### src/rtl/rr_mux_sel_arbiter.sv
// Round-robin arbiter driving the select lines of the 8:1 mux directly upstream.
// One source is granted at a time; the selection is held until a valid/ready
// handshake completes or a watchdog abandons the grant.
module rr_mux_sel_arbiter #(
  parameter int unsigned TIMEOUT = 16
) (
  input  logic       clk,
  input  logic       rst_n,
  input  logic [7:0] req,
  input  logic       out_ready,
  output logic       sel0,
  output logic       sel1,
  output logic       sel2,
  output logic       out_valid,
  output logic [7:0] grant,
  output logic [7:0] ack,
  output logic       timeout
);

  typedef enum logic {
    IDLE,
    GRANT
  } state_t;

  localparam logic [7:0] WDOG_LAST = 8'(TIMEOUT - 1);

  state_t     state;
  logic [2:0] sel;
  logic [2:0] ptr;
  logic [7:0] wdog;
  logic [2:0] pick;
  logic [2:0] cand;
  logic       found;

  assign {sel2, sel1, sel0} = sel;
  assign ack = grant & {8{out_valid & out_ready}};

  // Find the first requesting source, starting at ptr and wrapping 7->0.
  always_comb begin
    found = 1'b0;
    pick  = '0;
    cand  = '0;
    for (int unsigned i = 0; i < 8; i++) begin
      cand = ptr + 3'(i);
      if (!found && req[cand]) begin
        found = 1'b1;
        pick  = cand;
      end
    end
  end

  // Arbitration FSM with registered select, grant, valid and timeout pulse.
  always_ff @(posedge clk) begin
    if (!rst_n) begin
      state     <= IDLE;
      sel       <= '0;
      grant     <= '0;
      out_valid <= 1'b0;
      timeout   <= 1'b0;
      ptr       <= '0;
      wdog      <= '0;
    end else begin
      timeout <= 1'b0;
      case (state)
        IDLE: begin
          if (found) begin
            sel       <= pick;
            grant     <= 8'b1 << pick;
            out_valid <= 1'b1;
            wdog      <= '0;
            state     <= GRANT;
          end
        end
        GRANT: begin
          if (out_ready) begin
            ptr       <= sel + 3'd1;
            grant     <= '0;
            out_valid <= 1'b0;
            state     <= IDLE;
          end else if (wdog == WDOG_LAST) begin
            timeout   <= 1'b1;
            ptr       <= sel + 3'd1;
            grant     <= '0;
            out_valid <= 1'b0;
            state     <= IDLE;
          end else begin
            wdog <= wdog + 8'd1;
          end
        end
        default: state <= IDLE;
      endcase
    end
  end

endmodule
### config.mk
export PLATFORM = ihp-sg13g2
export DESIGN_NAME = rr_mux_sel_arbiter
export DESIGN_NICKNAME = d
export VERILOG_FILES = /design/src/rtl/rr_mux_sel_arbiter.sv
export SDC_FILE = /design/constraint.sdc
export NUM_CORES = 1
export LEC_CHECK = 0
export BUFFER_PORTS_ARGS = -buffer_cell sg13g2_buf_2
export CORE_MARGIN = 20
export CORE_UTILIZATION = 60
export DETAILED_ROUTE_END_ITERATION = 10
export GPL_ROUTABILITY_DRIVEN = 1
export PLACE_DENSITY = 0.9
export SETUP_SLACK_MARGIN = 0.5
export SLEW_MARGIN = 25
export SYNTH_ARGS = -nofsm -noshare
export SYNTH_HDL_FRONTEND = slang
export SYNTH_SLANG_ARGS = --single-unit
### constraint.sdc
create_clock -name clk -period 2.4 [get_ports clk]
set_clock_uncertainty 0.1 [all_clocks]
set_input_delay 0.12 -clock clk [delete_from_list [all_inputs] [get_ports clk]]
set_output_delay 0.12 -clock clk [all_outputs]
set_load 0.05 [all_outputs]
# Word level (Yosys, flattened, before mapping)
# Cells that the tools add are included.
# Widths: inputs -> output; s select.
dict set report classes {
  add_sub_neg 9
  mux 51
  n_lt_le_gt_ge 8
  n_bitwise 4
  n_reduce_logical 20
  n_eq_ne 5
  shift 1
}
# op count
set ops {}
lappend ops {{$mux 8} 6}
lappend ops {{$lt 3x4->1 const B} 8}
lappend ops {{$pmux 8 s2} 2}
lappend ops {{$mux 3} 10}
lappend ops {{$bmux 1 s3} 8}
lappend ops {{$mux 1} 23}
lappend ops {{$add 3x3->3 const B} 4}
lappend ops {{$add 8x1->8 const B} 1}
lappend ops {{$and 8x8->8} 1}
lappend ops {{$eq 8x4->1 const B} 1}
lappend ops {{$shl 1x3->8 const A} 1}
lappend ops {{$logic_and 1x1->1} 7}
lappend ops {{$logic_not 1->1} 7}
lappend ops {{$add 3x1->3 const B} 2}
lappend ops {{$add 3x2->3 const B} 2}
lappend ops {{$ne 2x2->1 const B} 3}
lappend ops {{$reduce_and 2->1} 3}
lappend ops {{$pmux 1 s2} 2}
lappend ops {{$ne 3x2->1 const B} 1}
lappend ops {{$reduce_and 3->1} 1}
lappend ops {{$reduce_or 3->1} 1}
lappend ops {{$not 1->1} 2}
lappend ops {{$reduce_bool 2->1} 1}
lappend ops {{$and 1x1->1} 1}
dict set report totals {
  output_inout_bits 21
  register_bits 25
}

# Logic depth before layout (Yosys ltp)
# Gate-level depths: netlist (run 1).
dict set report depth {
  depth_word 27
  ltp_mapped 11
}

# Least setup slack after synthesis (run 1)
# Ideal clock, no wire load.
dict set report synth_timing {
  kind {register to register}
  from {register ptr[1]}
  to {register grant[7]}
  t_arrival_ns 1.559
  setup_slack_ns 0.623
  stages_incl_launch_ff 10
  required_time_ns 2.182
  path_cell_list {dfrbpq_1 -> buf_16 -> mux4_1 -> mux2_1 -> or4_1 -> a21oi_2 -> nor2_1 -> mux4_1 -> nor4_2 -> a21o_1}
}
dict set report synth_between {
  elab_chain_len 27
  word_cells_on_any_way 58
}
# item line_no
set synth_rtl {}
lappend synth_rtl {{start, declared} 29} ;# logic [2:0] ptr;
lappend synth_rtl {{start signal, assigned} 76} ;# ptr <= sel + 3'd1;
lappend synth_rtl {{start signal, assigned} 82} ;# ptr <= sel + 3'd1;
lappend synth_rtl {{branches (longest 27 deep; another with $add 3x1->3)} --}
lappend synth_rtl {{end signal, assigned} 68} ;# grant <= 8'b1 << pick;
lappend synth_rtl {{end, declared} 15} ;# output logic [7:0] grant,
# Several ways; the timed one is not identified. The select of a mux whose other input is x is not followed.
# A chain may end at the register's enable or synchronous reset.

# Worst setup path in the final report (run 1)
# Same ends and word-level chain as after synthesis.

==> results of run 1 <==
-- synthesized netlist by cell type --
| cell type | number |
|---|---|
| a21o_1 | 6 |
| a21oi_1 | 14 |
| a21oi_2 | 2 |
| a221oi_1 | 4 |
| a22oi_1 | 2 |
| and2_1 | 24 |
| and3_1 | 1 |
| and4_1 | 3 |
| buf_1 | 4 |
| buf_16 | 1 |
| buf_2 | 1 |
| buf_4 | 6 |
| buf_8 | 6 |
| dfrbpq_1 | 25 |
| inv_1 | 10 |
| inv_2 | 1 |
| mux2_1 | 8 |
| mux2_2 | 6 |
| mux4_1 | 12 |
| nand2_1 | 24 |
| nand2b_1 | 4 |
| nand2b_2 | 1 |
| nand3_1 | 7 |
| nand4_1 | 6 |
| nor2_1 | 19 |
| nor2b_1 | 9 |
| nor2b_2 | 2 |
| nor3_1 | 5 |
| nor4_1 | 4 |
| nor4_2 | 4 |
| o21ai_1 | 17 |
| or2_1 | 2 |
| or2_2 | 1 |
| or4_1 | 3 |
| tiehi | 1 |
| xnor2_1 | 2 |
| xor2_1 | 8 |
-- layout make-up --
cell class | count | area (sq um)
timing repair buffer | 77 | 742
fill | 268 | 1740
tie | 25 | 181
inverter | 11 | 61.7
sequential | 25 | 1230
clock inverter | 3 | 16.3
multi-input combinational | 200 | 2470
clock buffer | 5 | 72.6
-- path summary, 6_finish.rpt --
kind                    startpoint                     to  slack [ns]  cells after the start
max            ptr[1]$_SDFFE_PN0P_  grant[7]$_SDFFE_PN0P_        0.46                      9
min                          rst_n    sel[1]$_SDFFE_PN0P_        0.03                      3
max reg2reg    ptr[1]$_SDFFE_PN0P_  grant[7]$_SDFFE_PN0P_        0.46                      9
min reg2reg  grant[4]$_SDFFE_PN0P_  grant[4]$_SDFFE_PN0P_        0.19                      2
-- what timing repair did --
action / in CTS / in global routing
pin swaps: 2 / 12
setup endpoints to repair: 17 / 11
gates resized for setup: 18 / 14
setup buffers: 2 / 21
-- tightest hold or removal path: cells and delay by family --
| kind | cells | cell delay, ns |
|---|---|---|
| compound gates | 2 | 0.08 |
| buf+inv | 1 | 0.09 |
-- layer usage --
metal	up-vias	global-route usage (%)
Metal5	-	0
Metal3	163	9.90
Metal1	1095	-
Metal2	1047	21.7
Metal4	9	0
-- registers in the layout, indices dropped and copies added (netlist names) --
signal,cells
grant,8
wdog,8
ptr,3
sel,3
out_valid,1
state,1
timeout,1
-- cell families after synthesis --
group,Yosys count
buf+inv,29
flops,25
compound gates,45
mux,26
other cells,1
simple gates,119
xor+xnor,10
-- power groups by stage --
stage	logic [uW]	registers [uW]	clock network, uW
6_report	362	611	171
5_1_grt	384	612	191
4_1_cts	313	609	176
3_5_place_dp	304	616	0
3_3_place_gp	294	615	0
2_1_floorplan	228	640	0
-- cell usage in the layout, fill, tap and decap left out, types with 5 or more instances in the layout --
master,count
buf_2,37
buf_1,29
tiehi,25
and2_1,23
nand2_1,23
dfrbpq_1,22
nor2_1,19
o21ai_1,17
inv_1,13
a21oi_1,13
mux4_1,12
buf_4,12
mux2_2,8
nor2b_1,8
xor2_1,8
nand3_1,7
nand4_1,6
mux2_1,6
a21o_1,5
nor3_1,5
-- through the flow --
step                      hold WS (ns)  std cells  setup WS, ns  util [%]  total power (uW)
after CTS                       0.0216        325         0.504      69.6              1100
final                           0.0284        346         0.457      73.4              1140
after detailed placement         0.187        315         0.302      67.1               920
after floorplan                  0.143        279         0.623         -               868
after global placement           0.181        315         0.378      67.1               909
after global routing            0.0265        346         0.377      73.4              1190
==> flow_summary.ini, run 1 <==
[status]
status = finished, final reports clean

[detailed_routing]
via_count = 2314
first_pass_iters = 4
dr.first_iter.drc_count = 256
drc = 0
vias_per_cell = 6.69
routed-wl-metal4_mm = 1.09
wl_metal2_mm = 4.71
ant_nets = 0
routed_wl_mm = 9.30
wire_per_inst_um = 26.9
top_layer_used = Metal5
metal3_length_mm = 3.46

[worst_setup_path]
cp_slowest_cell = mux4_1
required_ns = 2.38
crit_family = multiplexers
cp-start-kind = register
cp.arrival_ns = 1.92
cpPeakStageDelay_ns = 0.27
end_kind = register
worstSetupPathType = register to register
cp_max_fo = 6
crit_chain = buf_8 > mux4_1 > mux2_2 > or4_1 > a21oi_2 > nor2_1 > mux4_1 > nor4_2 > a21o_1
cp_common_cell = mux4_1
worst-path-buf-inv = 1

[hold_path]
hold_class = input port to register

[die]
dieArea_sq_um = 14900
ioPinCount = 32
initial_utilization_pct = 62.3
fp.coreArea_sq_um = 6520
nWellTaps = 0
die_h_um = 122
fp-row-count = 21
die_w_um = 122

[clock_tree]
htreeDepth = 2
clockBufferDepth = 2
root_buffer = buf_4
clk_pin_slew_ns = 0.05
clock-sinks = 25
cts_tree = built
clk_latency_ns = 0.20
cts_buffers = 5
ctsHoldBuffers = 0

[yosys]
synth_mux_area_share_pct = 17.8
syn-instance-count = 255
synth_xor_area_share_pct = 3.57
synth_top_cell_by_area = dfrbpq_1
avgSynthCellArea_sq_um = 15.9
synth_compound_area_share_pct = 11.5
syn_area_sq_um = 4060
synth_area_leaders = dfrbpq_1, mux4_1, and2_1
ys_seq_area_share_pct = 30.2
synth-simple-area-share_pct = 27.6
yosysTopAreaCellShare_pct = 30.2
synth_comb_area_leader = simple AND/OR/NAND/NOR gates
ys_ff_latch = 25
yosysWarnings = 1
ys_types = 37

[sta]
drv_fanout = 0
worst_pin_slew_ns = 0.251
setup_tns_ns = 0
slew_headroom_pct = 90.0
hold_viol_final = 0
finalMaxSlewViolations = 0
layout_min_cycle_time_ns = 1.94
grt_setup_unrepaired = true
setup_viol = 0
fin_crit_sh_pct = 80.9
max_freq_ghz = 0.515

[global_routing]
grt_first_pass_wirelength_mm = 12.5
grt.overflow.total = 0
antenna_found_initial = 0
groute.usage.overall_pct = 7.53
grt_pass1_vias = 1982
grt_max_degree = 9

[power_and_ir_drop]
netSwitchingPower_uw = 310
swShare_pct = 27.1
vdd_drop_max_v = 0.00399
power_frac_comb_pct = 31.7
power_frac_clock_pct = 15.0
p_per_area_nw_per_um2 = 239
p_int_uw = 834
leakage_uw = 0.145
pwr-share-seq_pct = 53.4

[cells_and_area]
final_nets = 356
finish.instance_area_sq_um = 4780
antenna_cells = 0
area_delta_synth_final_pct = 17.7
drive_gt1_share_pct = 23.1

[place]
gp_congestion = 0.470
hpwl_mm = 6.13
place_area_sq_um = 4370
port-buffer-count = 31

[run]
max_cap_violations = 0
Power figures use the tool's default switching activity.
==> run 2, diff against run 1 <==
--- a/config.mk
+++ b/config.mk
@@ -5,12 +5,13 @@
 export SDC_FILE = /design/constraint.sdc
 export NUM_CORES = 1
 export LEC_CHECK = 0
+export ABC_AREA = 1
 export BUFFER_PORTS_ARGS = -buffer_cell sg13g2_buf_2
 export CORE_MARGIN = 20
-export CORE_UTILIZATION = 60
+export CORE_UTILIZATION = 52
 export DETAILED_ROUTE_END_ITERATION = 10
 export GPL_ROUTABILITY_DRIVEN = 1
-export PLACE_DENSITY = 0.9
+export PLACE_DENSITY = 0.84
 export SETUP_SLACK_MARGIN = 0.5
 export SLEW_MARGIN = 25
 export SYNTH_ARGS = -nofsm -noshare
==> constraint.sdc (replaced) <==
create_clock -name clk -period 1.6 [get_ports clk]
set_clock_uncertainty 0.1 [all_clocks]
set_input_delay 0.08 -clock clk [delete_from_list [all_inputs] [get_ports clk]]
set_output_delay 0.08 -clock clk [all_outputs]
set_load 0.05 [all_outputs]
==> flow_summary.ini, run 2 <==
[worst_setup_path]
crit_family = simple AND/OR/NAND/NOR gates
required_ns = 1.57
worst-path-buf-inv = 3
worstSetupPathType = register to register
reg2reg_depth = 16
cp.arrival_ns = 1.87
cp_slowest_cell = dfrbpq_2
cp-start-kind = register
worstReg2RegEnd = wdog[5]$_SDFFE_PN0P_
crit_chain = buf_1 > xnor2_1 > buf_2 > nand2_2 > nand3_1 > nor2b_2 > nand3_1 > nor2b_2 > nand2_2 > nor2_2 > nor2_2 > nor2_2 > buf_2 > nor2_2 > nand2_1 > nor2b_1
r2r-start = ptr[0]$_SDFFE_PN0P_
end_kind = register
r2r_slack_ns = -0.30
cp_common_cell = nor2_2
cpPeakStageDelay_ns = 0.24
cp_max_fo = 6

[detailed_routing]
vias_per_cell = 5.63
wire_per_inst_um = 20.8
dr.first_iter.drc_count = 170
drc = 0
routed_wl_mm = 8.96
via_count = 2420
first_pass_iters = 4
ant_nets = 0

[clock_tree]
clk_pin_slew_ns = 0.05
root_buffer = buf_4
clockBufferDepth = 2
cts_buffers = 5
htreeDepth = 2
clk_latency_ns = 0.19
cts_tree = built
clock-sinks = 25

[power_and_ir_drop]
swShare_pct = 32.4
power_frac_comb_pct = 39.1
p_int_uw = 1330
vdd_drop_max_v = 0.00640
p_per_area_nw_per_um2 = 400
netSwitchingPower_uw = 639
power_frac_clock_pct = 13.0
pwr-share-seq_pct = 47.9
finalPower_uw = 1970
leakage_uw = 0.111

[yosys]
syn_area_sq_um = 3430
synth_area_leaders = dfrbpq_1, nand2_1, nand3_1
yosysTopAreaCellShare_pct = 35.7
yosysWarnings = 1
syn-instance-count = 289
avgSynthCellArea_sq_um = 11.9
ys_ff_latch = 25
ys_types = 28
ys_seq_area_share_pct = 35.7
synth_ff_type = dfrbpq_1
yosys-top-cells-count = nand2_1, nand3_1, nor2_1
yosysMostFrequentCell = nand2_1
synth_top_cell_by_area = dfrbpq_1

[sta]
setup_tns_ns = -5.47
grt_setup_unrepaired = true
setup_viol = 21
fin_crit_sh_pct = 119
hold_viol_final = 0
finalMaxSlewViolations = 0
max_freq_ghz = 0.527
worst_pin_slew_ns = 0.211
holdWs_ns = 0.0480
layout_min_cycle_time_ns = 1.90
setup_ws_ns = -0.299
slew_headroom_pct = 91.6
drv_fanout = 0

[status]
violations = setup timing
status = finished, violations left

[global_routing]
grt.overflow.total = 0
grt_pass1_vias = 2205
groute.usage.overall_pct = 7.64
grt_max_degree = 9
antenna_found_initial = 0
grt_first_pass_wirelength_mm = 12.9

[cells_and_area]
multiInputGateArea_sq_um = 2240
final_util_pct = 80.8
largestRegisters = grant: 8 flops, wdog: 8 flops
drive_gt1_share_pct = 32.3
final_nets = 440
mostFrequentLayoutCells = buf_1, nand2_1, buf_2
area_delta_synth_final_pct = 43.4
seqCellArea_sq_um = 1230
finish.instance_area_sq_um = 4920
antenna_cells = 0
final.fill_count = 247
final_common_cell = buf_1

[hold_path]
min_path_cells = 3
hold_class = input port to register
hold_end = wdog[6]$_SDFFE_PN0P_
hold_start = rst_n

[run]
max_cap_violations = 0

[place]
gp_congestion = 0.504
place_area_sq_um = 4290
port-buffer-count = 31
hpwl_mm = 6.30

[die]
initial_utilization_pct = 56.3
die_h_um = 121
die_w_um = 121
fp-row-count = 20
dieArea_sq_um = 14700
nWellTaps = 0
ioPinCount = 32
fp.coreArea_sq_um = 6100
## run 2: cell count changes after synthesis, sizes merged, moves of 10 or more
cell,before,now
a21oi,16,26
and2,24,1
buf,18,4
inv,11,27
mux2,14,0
mux4,12,0
nand2,24,85
nand3,7,33
nor2,19,36
## run 2: stage by stage
step                worst slack [ns]  std cells
floorplan                    -0.0969        313
global placement              -0.198        396
detailed placement            -0.279        396
CTS                           -0.186        419
global route                  -0.451        430
finish                        -0.299        430
## run 2: how the worst max path moves through the flow
stage,startpoint,end,cells past startpoint
4_1_cts,ptr[0]$_SDFFE_PN0P_,grant[1]$_SDFFE_PN0P_,16
3_5_place_dp,ptr[0]$_SDFFE_PN0P_,wdog[1]$_SDFFE_PN0P_,14
6_report,ptr[0]$_SDFFE_PN0P_,wdog[5]$_SDFFE_PN0P_,16
2_1_floorplan,ptr[1]$_SDFFE_PN0P_,wdog[5]$_SDFFE_PN0P_,14
5_1_grt,ptr[1]$_SDFFE_PN0P_,grant[4]$_SDFFE_PN0P_,15
3_3_place_gp,ptr[0]$_SDFFE_PN0P_,wdog[1]$_SDFFE_PN0P_,13
## run 2: power groups by stage
stage	Sequential, uW	Combinational (uW)	Clock (uW)
after floorplan	1000	353	0
after global placement	947	605	0
after detailed placement	949	621	0
after CTS	940	683	259
after global routing	947	834	283
final	944	771	256
## run 2: metal layers
metal   wire length [um]  vias up  track usage (%)
Metal1                 -     1212                -
Metal5                 9        -                0
Metal4               618        2                0
Metal2              4830     1082             20.5
Metal3              3500      124             11.2
## run 2: final cells by class
| class | instances | area share (%) |
|---|---|---|
| multi-input combinational | 232 | 45.5 |
| timing repair buffer | 113 | 20.7 |
| inverter | 27 | 3.32 |
| tie | 25 | 3.68 |
| clock inverter | 3 | 0.332 |
| clock buffer | 5 | 1.47 |
| sequential | 25 | 25.0 |
## run 2: worst reg2reg max path, delay by kind of cell, from the launching register on
family	cells	stage delay, ns
AND/OR/NAND/NOR	12	1.04
buffers and inverters	3	0.34
flip-flops	1	0.24
XOR/XNOR	1	0.09
## run 2: cell families after synthesis
kind of cell | Yosys count | share of synthesized area, %
other cells | 1 | 0.211
compound gates | 38 | 10.2
buf+inv | 31 | 6.13
xor+xnor | 7 | 2.96
flops | 25 | 35.7
simple gates | 187 | 44.8
## run 2: what timing repair did
| action | 4_1_cts | 5_1_grt |
|---|---|---|
| pin swaps | 22 | 31 |
| hold buffers | 2 | 0 |
| gates resized for setup | 40 | 39 |
| endpoints found under the hold margin | 5 | 0 |
| setup buffers | 13 | 11 |
| setup endpoints to repair | 24 | 32 |
==> run 3, diff against run 2 <==
--- a/config.mk
+++ b/config.mk
@@ -5,13 +5,12 @@
 export SDC_FILE = /design/constraint.sdc
 export NUM_CORES = 1
 export LEC_CHECK = 0
-export ABC_AREA = 1
 export BUFFER_PORTS_ARGS = -buffer_cell sg13g2_buf_2
 export CORE_MARGIN = 20
-export CORE_UTILIZATION = 52
+export CORE_UTILIZATION = 54
 export DETAILED_ROUTE_END_ITERATION = 10
 export GPL_ROUTABILITY_DRIVEN = 1
-export PLACE_DENSITY = 0.84
+export PLACE_DENSITY = 0.85
 export SETUP_SLACK_MARGIN = 0.5
 export SLEW_MARGIN = 25
 export SYNTH_ARGS = -nofsm -noshare
==> flow_summary.ini, run 3 (same netlist as run 1, synthesis figures left out) <==
[place]
port-buffer-count = 31
hpwl_mm = 6.96
gp_congestion = 0.472

[sta]
fin_crit_sh_pct = 124
max_freq_ghz = 0.506
setup_ws_ns = -0.378
holdWs_ns = 0.201
hold_viol_final = 0
slew_headroom_pct = 91.3
finalMaxSlewViolations = 0
setup_viol = 21
layout_min_cycle_time_ns = 1.98
drv_fanout = 0
grt_setup_unrepaired = true
worst_pin_slew_ns = 0.217
setup_tns_ns = -5.69

[clock_tree]
clk_pin_slew_ns = 0.05
clk_latency_ns = 0.20
cts_buffers = 5
clockBufferDepth = 2
root_buffer = buf_4
cts_tree = built
clock-sinks = 25
htreeDepth = 2

[global_routing]
grt_max_degree = 9
grt_pass1_vias = 2318
antenna_found_initial = 0
groute.usage.overall_pct = 8.52
grt.overflow.total = 0
grt_first_pass_wirelength_mm = 15.4

[die]
initial_utilization_pct = 56.5
ioPinCount = 32
die_w_um = 127
fp-row-count = 22
dieArea_sq_um = 16100
nWellTaps = 0
die_h_um = 127
fp.coreArea_sq_um = 7190

[detailed_routing]
via_count = 2553
drc = 0
routed_wl_mm = 10.5
wire_per_inst_um = 25.8
first_pass_iters = 4
metal3_length_mm = 3.89
dr.first_iter.drc_count = 232
ant_nets = 0
routed-wl-metal4_mm = 1.08
wl_metal2_mm = 5.51
vias_per_cell = 6.29

[cells_and_area]
drive_gt1_share_pct = 25.4
area_delta_synth_final_pct = 33.2
mostFrequentLayoutCells = buf_1, buf_2, tiehi
final_nets = 416
antenna_cells = 0
final_common_cell = buf_1
largestRegisters = grant: 8 flops, wdog: 8 flops

[worst_setup_path]
crit_chain = buf_8 > mux4_1 > o21ai_1 > nand4_1 > o21ai_1 > nor2_1 > mux4_1 > nand2b_1 > o21ai_1
required_ns = 1.56
cp.arrival_ns = 1.93
cp-start-kind = register
cp_max_fo = 6
cpPeakStageDelay_ns = 0.27
end_kind = register
cp_common_cell = o21ai_1
reg2reg_depth = 9
cp_slowest_cell = mux4_1
worstSetupPathType = register to register

[power_and_ir_drop]
finalPower_uw = 1830
leakage_uw = 0.155
vdd_drop_max_v = 0.00293
p_per_area_nw_per_um2 = 338

[status]
violations = setup timing
status = finished, violations left

[hold_path]
min_path_cells = 2
hold_class = register to register

[run]
max_cap_violations = 0
## run 3: changes by cell type in the layout (fill, tap and decap cells not counted), moves of 12 or more
| cell | before | now |
|---|---|---|
| nand2_1 | 54 | 20 |
| nand2_2 | 31 | 4 |
| nand3_1 | 33 | 7 |
| and2_1 | 0 | 22 |
| nor2_2 | 18 | 1 |
| buf_1 | 57 | 73 |
| inv_1 | 25 | 11 |
| mux4_1 | 0 | 12 |
## run 3: routing by layer
metal   vias up  track usage [%]  part of all wire (%)
Metal5        -                0                 0.029
Metal4        2            0.656                    10
Metal3      177             10.9                    37
Metal2     1160             24.4                    52
Metal1     1214                -                     -
## run 3: power by group
part	switching [uW]	total (uW)	internal, uW
logic	341	645	304
clock network	149	271	121
registers	24.4	913	889
## run 3: what timing repair did
action,in CTS,in global routing
setup endpoints to repair,24,26
hold endpoints to repair,3,0
hold buffers,3,0
setup buffers,2,9
pin swaps,11,16
cloned,0,0
resized for setup,15,19
## run 3: critical path, delay by kind of cell, from the launching register on
kind / cells / cell delay [ns]
AOI/OAI and AO/OA: 3 / 0.45
buffers and inverters: 1 / 0.10
DFF: 1 / 0.23
muxes: 2 / 0.50
and+or+nand+nor: 3 / 0.46
## run 3: final timing paths
kind / slack, ns / start / end
worst min-delay path: 0.20 / grant[4]$_SDFFE_PN0P_ / grant[4]$_SDFFE_PN0P_
worst min register to register: 0.20 / grant[4]$_SDFFE_PN0P_ / grant[4]$_SDFFE_PN0P_
worst max register to register: -0.38 / ptr[1]$_SDFFE_PN0P_ / grant[6]$_SDFFE_PN0P_
worst max-delay path: -0.38 / ptr[1]$_SDFFE_PN0P_ / grant[6]$_SDFFE_PN0P_
## run 3: area by class of cell
class | count | area [sq um]
Inverter | 11 | 68.9
Timing Repair Buffer | 137 | 1330
Clock inverter | 3 | 16.3
Tie cell | 25 | 181
Sequential cell | 25 | 1230
Clock buffer | 5 | 72.6
Multi-Input combinational cell | 200 | 2510
Fill cell | 297 | 1770
## run 3: stage by stage
stage	util [%]	setup slack [ns]	instances	area, sq um
finish	75.3	-0.378	406	5410
global route	75.3	-0.496	406	5410
CTS	73.0	-0.229	397	5250
detailed placement	70.1	-0.253	384	5030
global placement	70.1	-0.210	384	5030
floorplan	-	-0.0836	279	4350
